===== src/rtl/muldiv_seq_if.sv =====
// Request/result bundle between the EX stage and the iterative mul/div sequencer.
//   start/op/a/b : mul/div request from EX (op 00 MULTU, 01 MULT, 10 DIVU, 11 DIV)
//   mfhilo       : EX instruction reads HI or LO
//   flush        : squash the EX instruction and abort any in-flight operation
//   stall        : hold the front of the pipeline (combinational)
//   busy/done/dz : sequencer status; done pulses for one cycle when HI/LO update
//   hi/lo        : HI and LO registers
interface muldiv_seq_if;
   logic        start;
   logic [1:0]  op;
   logic [31:0] a;
   logic [31:0] b;
   logic        mfhilo;
   logic        flush;
   logic        stall;
   logic        busy;
   logic        done;
   logic        dz;
   logic [31:0] hi;
   logic [31:0] lo;

   modport master (
      output start, op, a, b, mfhilo, flush,
      input  stall, busy, done, dz, hi, lo
   );

   modport slave (
      input  start, op, a, b, mfhilo, flush,
      output stall, busy, done, dz, hi, lo
   );
endinterface


===== src/rtl/muldiv_seq.sv =====
// Iterative multiply/divide sequencer sharing the EX stage with the ALU.
// 32-step shift-add multiply or restoring divide, then a sign fixup cycle
// that writes HI/LO. Stalls the pipeline while a later mul/div or MFHI/MFLO
// would otherwise see a busy unit.
//   clk  : pipeline clock
//   clrn : asynchronous active-low reset
//   bus  : request/status/result bundle (slave side)
module muldiv_seq (
   input logic         clk,
   input logic         clrn,
   muldiv_seq_if.slave bus
);
   localparam int unsigned W  = 32;
   localparam int unsigned CW = 6;
   localparam logic [CW-1:0] LAST = CW'(31);

   typedef enum logic [1:0] {
      IDLE = 2'd0,
      RUN  = 2'd1,
      FIX  = 2'd2
   } state_t;

   state_t          state, state_nxt;
   logic [CW-1:0]   cnt, cnt_nxt;
   logic [1:0]      op_q, op_nxt;
   logic            sa_q, sa_nxt;
   logic            sb_q, sb_nxt;
   logic [W-1:0]    araw_q, araw_nxt;
   logic [W-1:0]    opd_q, opd_nxt;
   logic [W-1:0]    acc_hi_q, acc_hi_nxt;
   logic [W-1:0]    acc_lo_q, acc_lo_nxt;
   logic [W-1:0]    hi_q, hi_nxt;
   logic [W-1:0]    lo_q, lo_nxt;
   logic            dz_q, dz_nxt;
   logic            done_q, done_nxt;
   logic            busy_q;

   // helper datapath terms
   logic            neg_a, neg_b;
   logic [W-1:0]    abs_a, abs_b;
   logic [W:0]      mul_sum;
   logic [W:0]      rem_sh;
   logic            rem_ge;
   logic [W-1:0]    rem_sub;
   logic [2*W-1:0]  prod, prod_fix;
   logic [W-1:0]    quo_fix, rem_fix;

   // State register
   always_ff @(posedge clk or negedge clrn) begin
      if (!clrn) state <= IDLE;
      else       state <= state_nxt;
   end

   // Next-state logic; flush wins over everything, including a new start
   always_comb begin
      state_nxt = state;
      if (bus.flush) begin
         state_nxt = IDLE;
      end else begin
         unique case (state)
            IDLE:    if (bus.start) state_nxt = RUN;
            RUN:     if (cnt == LAST) state_nxt = FIX;
            FIX:     state_nxt = IDLE;
            default: state_nxt = IDLE;
         endcase
      end
   end

   // Datapath and output next values
   always_comb begin
      cnt_nxt    = cnt;
      op_nxt     = op_q;
      sa_nxt     = sa_q;
      sb_nxt     = sb_q;
      araw_nxt   = araw_q;
      opd_nxt    = opd_q;
      acc_hi_nxt = acc_hi_q;
      acc_lo_nxt = acc_lo_q;
      hi_nxt     = hi_q;
      lo_nxt     = lo_q;
      dz_nxt     = dz_q;
      done_nxt   = 1'b0;

      neg_a = bus.op[0] & bus.a[W-1];
      neg_b = bus.op[0] & bus.b[W-1];
      abs_a = neg_a ? W'(-bus.a) : bus.a;
      abs_b = neg_b ? W'(-bus.b) : bus.b;

      // Multiply step: conditional add into the upper half, 65-bit shift right
      mul_sum = {1'b0, acc_hi_q} + (acc_lo_q[0] ? {1'b0, opd_q} : {(W+1){1'b0}});

      // Divide step: shifted remainder is 33 bits wide before the trial subtract
      rem_sh  = {acc_hi_q, acc_lo_q[W-1]};
      rem_ge  = (rem_sh >= {1'b0, opd_q});
      rem_sub = W'(rem_sh - {1'b0, opd_q});

      prod     = {acc_hi_q, acc_lo_q};
      prod_fix = (sa_q ^ sb_q) ? (2*W)'(-prod) : prod;
      quo_fix  = (sa_q ^ sb_q) ? W'(-acc_lo_q) : acc_lo_q;
      rem_fix  = sa_q ? W'(-acc_hi_q) : acc_hi_q;

      if (!bus.flush) begin
         unique case (state)
            IDLE: begin
               if (bus.start) begin
                  op_nxt     = bus.op;
                  sa_nxt     = neg_a;
                  sb_nxt     = neg_b;
                  araw_nxt   = bus.a;
                  cnt_nxt    = '0;
                  acc_hi_nxt = '0;
                  if (!bus.op[1]) begin
                     opd_nxt    = abs_a;   // multiplicand
                     acc_lo_nxt = abs_b;   // multiplier shifts out of the low half
                  end else begin
                     opd_nxt    = abs_b;   // divisor
                     acc_lo_nxt = abs_a;   // dividend becomes the quotient in place
                  end
               end
            end
            RUN: begin
               cnt_nxt = cnt + CW'(1);
               if (!op_q[1]) begin
                  acc_hi_nxt = mul_sum[W:1];
                  acc_lo_nxt = {mul_sum[0], acc_lo_q[W-1:1]};
               end else begin
                  acc_hi_nxt = rem_ge ? rem_sub : rem_sh[W-1:0];
                  acc_lo_nxt = {acc_lo_q[W-2:0], rem_ge};
               end
            end
            FIX: begin
               done_nxt = 1'b1;
               dz_nxt   = 1'b0;
               if (!op_q[1]) begin
                  hi_nxt = prod_fix[2*W-1:W];
                  lo_nxt = prod_fix[W-1:0];
               end else if (opd_q == '0) begin
                  hi_nxt = araw_q;
                  lo_nxt = '1;
                  dz_nxt = 1'b1;
               end else begin
                  hi_nxt = rem_fix;
                  lo_nxt = quo_fix;
               end
            end
            default: ;
         endcase
      end
   end

   // Datapath and output registers
   always_ff @(posedge clk or negedge clrn) begin
      if (!clrn) begin
         cnt      <= '0;
         op_q     <= '0;
         sa_q     <= 1'b0;
         sb_q     <= 1'b0;
         araw_q   <= '0;
         opd_q    <= '0;
         acc_hi_q <= '0;
         acc_lo_q <= '0;
         hi_q     <= '0;
         lo_q     <= '0;
         dz_q     <= 1'b0;
         done_q   <= 1'b0;
         busy_q   <= 1'b0;
      end else begin
         cnt      <= cnt_nxt;
         op_q     <= op_nxt;
         sa_q     <= sa_nxt;
         sb_q     <= sb_nxt;
         araw_q   <= araw_nxt;
         opd_q    <= opd_nxt;
         acc_hi_q <= acc_hi_nxt;
         acc_lo_q <= acc_lo_nxt;
         hi_q     <= hi_nxt;
         lo_q     <= lo_nxt;
         dz_q     <= dz_nxt;
         done_q   <= done_nxt;
         busy_q   <= (state_nxt != IDLE);
      end
   end

   assign bus.busy  = busy_q;
   assign bus.done  = done_q;
   assign bus.dz    = dz_q;
   assign bus.hi    = hi_q;
   assign bus.lo    = lo_q;
   // Combinational so a waiting request is released in the same cycle the unit goes idle
   assign bus.stall = busy_q & (bus.start | bus.mfhilo);

endmodule


===== src/flat_wrapper.sv =====
// flat-port wrapper written by rule: the top's interface ports become plain ports
module muldiv_seq_flat 
  (clk, clrn, bus_start, bus_op, bus_a, bus_b, bus_mfhilo, bus_flush, bus_stall, bus_busy, bus_done, bus_dz, bus_hi, bus_lo);
  muldiv_seq_if bus_i ();
  input logic clk;
  input logic clrn;
  input wire logic [$bits(bus_i.start)-1:0] bus_start;
  input wire logic [$bits(bus_i.op)-1:0] bus_op;
  input wire logic [$bits(bus_i.a)-1:0] bus_a;
  input wire logic [$bits(bus_i.b)-1:0] bus_b;
  input wire logic [$bits(bus_i.mfhilo)-1:0] bus_mfhilo;
  input wire logic [$bits(bus_i.flush)-1:0] bus_flush;
  output wire logic [$bits(bus_i.stall)-1:0] bus_stall;
  output wire logic [$bits(bus_i.busy)-1:0] bus_busy;
  output wire logic [$bits(bus_i.done)-1:0] bus_done;
  output wire logic [$bits(bus_i.dz)-1:0] bus_dz;
  output wire logic [$bits(bus_i.hi)-1:0] bus_hi;
  output wire logic [$bits(bus_i.lo)-1:0] bus_lo;
  assign bus_i.start = bus_start;
  assign bus_i.op = bus_op;
  assign bus_i.a = bus_a;
  assign bus_i.b = bus_b;
  assign bus_i.mfhilo = bus_mfhilo;
  assign bus_i.flush = bus_flush;
  assign bus_stall = bus_i.stall;
  assign bus_busy = bus_i.busy;
  assign bus_done = bus_i.done;
  assign bus_dz = bus_i.dz;
  assign bus_hi = bus_i.hi;
  assign bus_lo = bus_i.lo;
  muldiv_seq u_core (.clk(clk), .clrn(clrn), .bus(bus_i));
endmodule

===== config.mk =====
export PLATFORM = ihp-sg13g2
export DESIGN_NAME = muldiv_seq_flat
export DESIGN_NICKNAME = d
export VERILOG_FILES = /design/src/rtl/muldiv_seq_if.sv /design/src/rtl/muldiv_seq.sv /design/src/flat_wrapper.sv
export SDC_FILE = /design/constraint.sdc
export NUM_CORES = 1
export LEC_CHECK = 0
export ABC_AREA = 0
export BUFFER_PORTS_ARGS = -buffer_cell sg13g2_buf_2
export CORE_UTILIZATION = 57
export CTS_CLUSTER_SIZE = 4
export DETAILED_ROUTE_END_ITERATION = 6
export PLACE_DENSITY = 0.91
export SYNTH_ARGS = -nofsm -noshare
export SYNTH_HDL_FRONTEND = slang
export SYNTH_SLANG_ARGS = --single-unit

===== constraint.sdc =====
create_clock -name clk -period 2.2 [get_ports clk]
set_clock_uncertainty 0.05 [all_clocks]
set_input_delay 0.22 -clock clk [delete_from_list [all_inputs] [get_ports clk]]
set_output_delay 0.22 -clock clk [all_outputs]
set_load 0.05 [all_outputs]

* Yosys cells after proc, flatten, opt, wreduce, memory -nomap -nowiden *
Cells that the tools add are included.

storage, ports and cells
  flip-flop bits (word level) = 207
  input port bits = 71
  word-level logic and storage cells = 69

operators by class
  add/sub/neg operators = 8
  $lt $le $gt $ge = 1
  eq/ne operators = 4
  mux-type cells = 29
  bitwise operators = 6
  reduce and logical (&&, ||, !) cells = 7

operators by type and width
  operator                                        count
  two-way mux 32 bit                              16
  negation 32 bit                                 4
  one-hot mux 32 bit (2 select lines)             2
  two-way mux 64 bit                              1
  negation 64 bit                                 1
  adder 32 x 32 -> 33 bit                         1
  >= comparator 33 x 32 -> 1 bit                  1
  logical NOT 32 bit                              1
  subtractor 32 bit                               1
  one-hot mux 6 bit (2 select lines)              1
  adder 6 x 1 -> 6 bit (second input constant)    1
  == test 6 x 5 -> 1 bit (second input constant)  1
  two-way mux 2 bit                               3
  two-way mux 6 bit                               1
  AND reduction 3 bit                             2
  two-way mux 1 bit                               4
  one-hot mux 2 bit (2 select lines)              1
  nonzero test 2 bit                              2
  bitwise AND 1 bit                               3
  == test 2 x 1 -> 1 bit (second input constant)  1
  == test 2 bit (second input constant)           1
  logical NOT 2 bit                               1
  inequality test 2 bit (second input constant)   1
  AND reduction 2 bit                             1
  3 further kinds                                 3

* Logic depth before layout (Yosys ltp) *
Gate-level depths: netlist of the first run.

  word-level depth = 5
  gate-level depth with buffers = 19
  gate-level depth less buffers = 14

* Least setup slack after synthesis of the first run *
No wires, ideal clock.

  path type = input to register
  start = in bus_b[1]
  end = reg u_core.acc_lo_q[30]
  setup time = 128 ps
  arrival time = 2175 ps
  required time = 2022 ps
  path slack = -153 ps
  stages on the path = 18
  cells stage by stage = buf_1 or4_1 buf_2 nor4_2 nand3_1 or3_1 buf_4 or4_1 buf_2 nor4_2 nand2b_1 nor2_1 nand2b_1 nor2_2 a21oi_1 xnor2_1 mux2_1 o21ai_1

between the ends
  word-level cells in the longest chain between the ends = 5

RTL lines
  what                                 RTL line            RTL
  start: declaration                   flat_wrapper.sv:10  input wire logic [$bits(bus_i.b)-1:0] bus_b;
  negation 32 bit                      muldiv_seq.sv:87    abs_b = neg_b ? W'(-bus.b) : bus.b;
  two-way mux 32 bit                   muldiv_seq.sv:87
  two-way mux 32 bit                   muldiv_seq.sv:112   if (!bus.op[1]) begin
  two-way mux 32 bit                   muldiv_seq.sv:105   if (bus.start) begin
  one-hot mux 32 bit (2 select lines)  muldiv_seq.sv:103   unique case (state)
  end signal: assignment               muldiv_seq.sv:175   acc_lo_q <= acc_lo_nxt;
  end: declaration                     muldiv_seq.sv:31    logic [W-1:0] acc_lo_q, acc_lo_nxt;

No other way between the ends. The select of a mux whose other input is x is not followed.
A chain may end at the register's enable or synchronous reset.

* Final worst setup path of the first run *
  start = reg u_core.opd_q[7]
  end = reg u_core.acc_hi_q[30]

between the ends
  word-level cells in the longest chain between the ends = 4
  elaborated cells between the ends (all ways) = 7

RTL lines
  what                                                           RTL line                             RTL
  start: declaration                                             muldiv_seq.sv:29                     logic [W-1:0] opd_q, opd_nxt;
  start signal: assignment                                       muldiv_seq.sv:173                    opd_q <= opd_nxt;
  two-way mux 32 bit (tied with other cells)                     muldiv_seq.sv:90                     mul_sum = {1'b0, acc_hi_q} + (acc_lo_q[0] ? {1'b0, opd_q} : {(W+1){1'b0}});
  adder 32 x 32 -> 33 bit or two-way mux 32 bit (tied branches)  muldiv_seq.sv:90, muldiv_seq.sv:127
  two-way mux 32 bit *                                           muldiv_seq.sv:123                    if (!op_q[1]) begin
  one-hot mux 32 bit (2 select lines) *                          muldiv_seq.sv:103
  end signal: assignment                                         muldiv_seq.sv:174                    acc_hi_q <= acc_hi_nxt;
  end: declaration                                               muldiv_seq.sv:30                     logic [W-1:0] acc_hi_q, acc_hi_nxt;

Mark *: on every way between the ends. The rest lies on a longest branch, timed or not.

==> metrics, run 1 <==
GRT Residual Overflow=0; starting density of the core=57.7%; Setup TNS=-52.62 ns; initial antenna violation count=0; status=finished, violations left; Slew Limit Headroom=63.6%; RSZ-0062 raised after global routing=yes; Slowest-stage cell, CP=nand3b_1; worst r2r src=u_core.opd_q[7]$_DFFE_PN0P_; Sinks on Clock Net=slightly above 200; pre-CTS setup slack=-0.361 ns; worst skew pair latency=0.36 ns; # H-tree levels=3; dpl cell area=roughly 35000 sq um; yosys warns=1; CTS tree=built; hpwl dp=~74 mm; row cnt=62; die height=roughly 270 um; Vias=~28000; delay-heaviest family, CP=compound AO/OA/AOI/OAI gates; Ports=139; Slew Viols, Final=0; antenna diode count=0; vias in the first global route=23100; Post-Syn Area=between 30000 and 40000 sq um; Seq/Total Area, Yosys=31.5%; CP peak stage delay=0.30 ns; total CTS buffers=61; endpoints failing setup=114; peak supply drop=around 0.0094 V; Arr. time, crit path=3.26 ns; max-fanout violation count=0; largest net degree at the start of global routing=9; Hold WS=around 0.05 ns; CTS Buffer Depth=3; Max Cap Viol=0; Period minus WS final=3.09 ns; initial detailed-routing violation count=5789; Req. time, crit path=2.37 ns; Post-DRT Antenna Nets=0; post-synth cell types=35; # hold bufs at CTS=0; Setup CP Type=reg2reg; routability congestion estimate=about 0.6; drc violations=119; Die Area=73900 sq um; vias per cell=about 9.1; Final Cycle Share=140%; worst r2r path cells=15; average wire per standard cell=49.1 um; nets=3114; Clock transition at path regs=approximately 0.03 ns; first-pass GRT wire length=between 150 and 200 mm; Yosys reg bits=206; fin worst setup slack=-0.887 ns; syn_area_per_cell=roughly 13 sq um; post-synthesis instance total=2442; Max Freq=approximately 320 MHz; Critical Path Stages=15; Final Hold Viols=0; CP Max Fanout=3; Area Growth Syn to Fin=28.1%; Leakage=about 1400 nW; CTS root buf=buf_8; final instance area=41000 sq um; worst hold path type=in2reg; Critical Path Start Type=flip-flop; Core ar.=55500 sq um; Tap Count=0; crit path from=u_core.opd_q[7]$_DFFE_PN0P_; port bufs=around 140; syn_nets=2513; failing checks=design-rule violations, negative setup slack; Most common cell on crit path=o21ai_1; CP Cell Sequence=xnor2_1 > o21ai_1 > nor4_2 > nand3b_1 > a21oi_2 > o21ai_1 > a221oi_1 > a21o_1 > buf_1 > buf_1 > o21ai_1 > a21oi_1 > xor2_1 > a221oi_1 > o21ai_1; Die Width=272 um; CP endpoint=u_core.acc_hi_q[30]$_DFFE_PN0P_; Buf/Inv on CP=2; Pwr per Cell Area=496 nW/um^2; reg2reg end=u_core.acc_hi_q[30]$_DFFE_PN0P_; drt pass-1 iters=7; crit path capture type=flip-flop; layout cell share with drive strength beyond 1=17.8%; overall routing resource usage=22.5%; Worst-Margin Slew=0.912 ns; Routed WL=between 100 and 150 mm; R2R setup slack=-0.89 ns
[sequential cells by signal, indices dropped and copies added (netlist names)]
register,count
u_core.acc_hi_q,32
u_core.acc_lo_q,32
u_core.araw_q,32
u_core.bus.hi,32
u_core.bus.lo,32
u_core.opd_q,32
u_core.cnt,6
u_core.state,2
u_core.bus.busy,1
u_core.bus.done,1
u_core.bus.dz,1
u_core.op_q,1
u_core.sa_q,1
u_core.sb_q,1
[power by group]
group          internal (mW)  switching, mW
combinational           2.99           5.33
clock                   3.96           1.86
sequential              5.67          0.517
total                   12.6           7.71
[cells in the mapped netlist, drive strengths merged]
library cell | n | area share (%)
nand2b | 44 | 1.3
a22oi | 118 | 4.0
a21oi | 195 | 5.5
nand2 | 264 | 6.0
nor4 | 27 | 1.2
nor3 | 54 | 1.6
nor2 | 216 | 4.9
a221oi | 27 | 1.2
mux2 | 93 | 5.3
xnor2 | 200 | 9.1
nor2b | 33 | 0.94
nand3b | 8 | 0.32
a21o | 32 | 1.3
nand4 | 10 | 0.34
or4 | 12 | 0.54
inv | 106 | 1.8
xor2 | 77 | 3.5
and2 | 32 | 0.91
buf | 312 | 7.8
nand3 | 42 | 1.2
and4 | 4 | 0.18
o21ai | 294 | 8.3
or2 | 20 | 0.57
and3 | 6 | 0.24
dfrbpq | 206 | 32
or3 | 10 | 0.40
[through the flow]
| stage | instances | power (mW) | util, % |
|---|---|---|---|
| floorplan | 2442 | 9.91 | - |
| global placement | 2854 | 11.6 | 63.9 |
| detailed placement | 2856 | 11.9 | 63.9 |
| CTS | 3010 | 18.3 | 71.8 |
| global route | 3046 | 20.4 | 73.9 |
| finish | 3046 | 20.3 | 73.9 |
[worst min path at each step]
stage                                              from                             to  cells after the start
final                                         bus_a[27]  u_core.araw_q[27]$_DFFE_PN0P_                      2
after global placement     u_core.bus.hi[0]$_DFFE_PN0P_   u_core.bus.hi[0]$_DFFE_PN0P_                      2
after global routing                          bus_a[29]  u_core.araw_q[29]$_DFFE_PN0P_                      2
after detailed placement  u_core.bus.hi[12]$_DFFE_PN0P_  u_core.bus.hi[12]$_DFFE_PN0P_                      2
after floorplan           u_core.araw_q[19]$_DFFE_PN0P_  u_core.araw_q[19]$_DFFE_PN0P_                      2
after CTS                                     bus_a[27]  u_core.araw_q[27]$_DFFE_PN0P_                      2
[final cells by class]
| cell class | instances | area, sq um |
|---|---|---|
| multi-input combinational | 1818 | 19600 |
| clock buffer | 65 | 2750 |
| inverter | 106 | 588 |
| timing repair buffer | 850 | 7910 |
| clock inverter | 1 | 7.26 |
| sequential | 206 | 10100 |
| fill | 1773 | 14500 |
[cell families after synthesis]
group,share of synthesized area (%)
simple gates,20.6
xor+xnor,12.6
mux,5.28
compound gates,20.4
buf+inv,9.65
flops,31.5
[cells in the final DEF (no fill, tap or decap), types with 12 or more instances in the layout]
master / netlist / layout
buf_1: 255 / 569
o21ai_1: 294 / 294
nand2_1: 262 / 250
buf_2: 40 / 214
xnor2_1: 200 / 200
dfrbpq_1: 206 / 181
nor2_1: 215 / 174
a21oi_1: 195 / 135
a22oi_1: 118 / 118
inv_1: 104 / 102
mux2_1: 93 / 90
xor2_1: 77 / 77
buf_16: 0 / 73
a21oi_2: 0 / 60
buf_8: 5 / 47
nand2b_1: 43 / 42
nand3_1: 42 / 42
nor2_2: 1 / 42
nor3_1: 50 / 36
and2_1: 32 / 31
a21o_1: 32 / 31
nor2b_1: 33 / 27
a221oi_1: 27 / 27
dfrbpq_2: 0 / 25
or2_1: 20 / 20
nor3_2: 4 / 18
nor4_2: 7 / 17
nand2_2: 2 / 14
or4_1: 12 / 12
buf_4: 12 / 12
[timing repair]
item / CTS / global route
hold endpoints to repair: 0 / 0
setup buffers: 96 / 62
setup endpoints to repair: 97 / 128
pin swaps: 100 / 153
gates resized for setup: 163 / 128
[per-layer routing]
metal   wire length (um)  track usage (%)  up-vias
Metal1                 -                -     9557
Metal2             48400             50.6    11900
Metal3             49300             28.5     5003
Metal4             46700             14.5     1142
Metal5              5300           0.0423        -
Note: power is estimated with default switching activity, not from simulation.
==> inputs of run 2 (changes only) <==
--- a/config.mk
+++ b/config.mk
@@ -7,6 +7,7 @@
 export LEC_CHECK = 0
 export ABC_AREA = 0
 export BUFFER_PORTS_ARGS = -buffer_cell sg13g2_buf_2
+export CORE_MARGIN = 22
 export CORE_UTILIZATION = 57
 export CTS_CLUSTER_SIZE = 4
 export DETAILED_ROUTE_END_ITERATION = 6
==> run 2 against run 1 <==
The run still ends with design-rule violations, negative setup slack unresolved. Clock-buffer cell count unchanged. Sequential share of layout area decreased by 0.16 points. Combinational power decreased by 1%. Register-to-register slack got worse by 0.16 ns. Worst hold slack improved by 0.016 ns. Core utilization increased by 0.39 points. Cell count increased by 1.4%. Clock power decreased by 0.9%. Via count decreased by 0.50%. Critical endpoint unchanged. Highest routed layer unchanged.
==> metrics, run 2 (synthesis results as in run 1) <==
initial detailed-routing violation count=5404 (-6.7%); routability congestion estimate=0.587 (-2.5%); Tap Count=0 (unchanged); Slew Limit Headroom=74.6% (+11 points); Area Growth Syn to Fin=28.8%; Ports=139 (unchanged); row cnt=62 (unchanged); GRT Residual Overflow=0 (unchanged); Pwr per Cell Area=489 nW/um^2 (-1.4%); antenna diode count=0 (unchanged); CTS Buffer Depth=3 (unchanged); Worst-Margin Slew=0.636 ns (-0.276 ns); Arr. time, crit path=3.41 ns (+0.15 ns); layout cell share with drive strength beyond 1=17.1% (-0.71 points); CP Cell Sequence=buf_8 > buf_8 > o21ai_1 > buf_1 > a21oi_1 > a221oi_1 > a22oi_1 > nand3_1 > buf_2 > a21o_1 > a21oi_2 > a221oi_1 > o21ai_1 > a221oi_1 > xnor2_1 > mux2_1 > o21ai_1; drt pass-1 iters=7 (unchanged); crit path capture type=flip-flop; CP Max Fanout=6 (+3); Final Cycle Share=148% (+7.5 points); starting density of the core=57.7% (unchanged); endpoints failing setup=110 (-3.5%); overall routing resource usage=20.8% (-1.7 points); RSZ-0062 raised after global routing=yes; Final Util=74.3% (+0.39 points); placed cells=2860 (+0.14%); dpl cell area=35400 sq um (about the same); most frequent cells in the layout=buf_1 (614), o21ai_1 (294), nand2_1 (250), buf_2 (216), xnor2_1 (200); Setup TNS=-50.65 ns (+1.97 ns); Buf/Inv on CP=4 (+2); peak supply drop=0.0165 V (+76%); max-fanout violation count=0 (unchanged); drc violations=117 (-1.7%); Critical Path Start Type=flip-flop; # hold bufs at CTS=0 (unchanged); port bufs=138 (unchanged); Non-Filler Instances=3090 (+1.4%); Setup CP Type=reg2reg; Max Freq=308 MHz (-5.0%); Post-DRT Antenna Nets=0 (unchanged); Slew Viols, Final=0 (unchanged); Period minus WS final=3.25 ns (+0.164 ns); pre-CTS setup slack=-0.498 ns (-0.137 ns); most common cell after layout, fill and taps aside=buf_1; hpwl dp=73.8 mm (+0.31%); Max Cap Viol=0 (unchanged); vias per cell=8.88 (-1.9%); Final Hold Viols=0 (unchanged); Core ar.=55500 sq um (unchanged); final instance area=41200 sq um (+0.53%); failing checks=design-rule violations, negative setup slack; nets=3158 (+1.4%); initial antenna violation count=0 (unchanged); delay-heaviest family, CP=compound AO/OA/AOI/OAI gates; R2R setup slack=-1.05 ns (-0.16 ns); total power=20.1 mW (-0.89%); die height=281 um (+3.3%); worst hold path type=in2reg; Die Width=281 um (+3.3%); CP peak stage delay=0.31 ns (about the same); fin worst setup slack=-1.05 ns (-0.164 ns); status=finished, violations left; Req. time, crit path=2.36 ns (about the same); vias in the first global route=23100 (-0.13%); Sinks on Clock Net=206 (unchanged); largest net degree at the start of global routing=9 (unchanged); # H-tree levels=3 (unchanged); Vias=27400 (-0.50%); total CTS buffers=61 (unchanged); Leakage=1360 nW (-1.4%); FILL cells=1781 (+0.45%); Die Area=78900 sq um (+6.7%); first-pass GRT wire length=188 mm (-0.16%); CTS tree=built; worst skew pair latency=0.37 ns (about the same); Routed WL=147 mm (-1.6%); average wire per standard cell=47.7 um (-3.0%); Clock transition at path regs=0.03 ns (about the same); Hold WS=0.0661 ns (+0.0160 ns); CTS root buf=buf_8; Slowest-stage cell, CP=a221oi_1
run 2: cell type report:
type | instances | area (sq um) | share of cell area (%)
Clock buffer | 65 | 2750 | 6.68
Clock inverter | 1 | 7.26 | 0.0176
Inverter | 106 | 599 | 1.45
Multi-Input combinational cell | 1818 | 19600 | 47.5
Sequential cell | 206 | 10100 | 24.6
Timing Repair Buffer | 894 | 8160 | 19.8
run 2: routing by layer:
layer,vias up,wire [um],GRT usage [%]
Metal1,9651,-,-
Metal2,11800,48600,47.1
Metal3,4744,48100,25.6
Metal4,1216,44700,14.1
Metal5,-,6080,0.189
run 2: power breakdown:
group / switching (mW) / internal, mW
Sequential: 0.512 / 5.66
Combinational: 5.26 / 2.95
Clock: 1.81 / 3.96
run 2: worst paths after layout:
path / from / to / depth (start not counted)
max: u_core.opd_q[19]$_DFFE_PN0P_ / u_core.acc_hi_q[30]$_DFFE_PN0P_ / 17
min: bus_a[31] / u_core.araw_q[31]$_DFFE_PN0P_ / 2
max reg2reg: u_core.opd_q[19]$_DFFE_PN0P_ / u_core.acc_hi_q[30]$_DFFE_PN0P_ / 17
min reg2reg: u_core.bus.hi[30]$_DFFE_PN0P_ / u_core.bus.hi[30]$_DFFE_PN0P_ / 2
max in group asynchronous: clrn / u_core.bus.hi[17]$_DFFE_PN0P_ / 4
min in group asynchronous: clrn / u_core.bus.lo[21]$_DFFE_PN0P_ / 2
run 2: what timing repair did:
action | CTS | global route
setup endpoints to repair | 81 | 117
gates resized for setup | 170 | 126
setup buffers | 150 | 94
pin swaps | 108 | 126
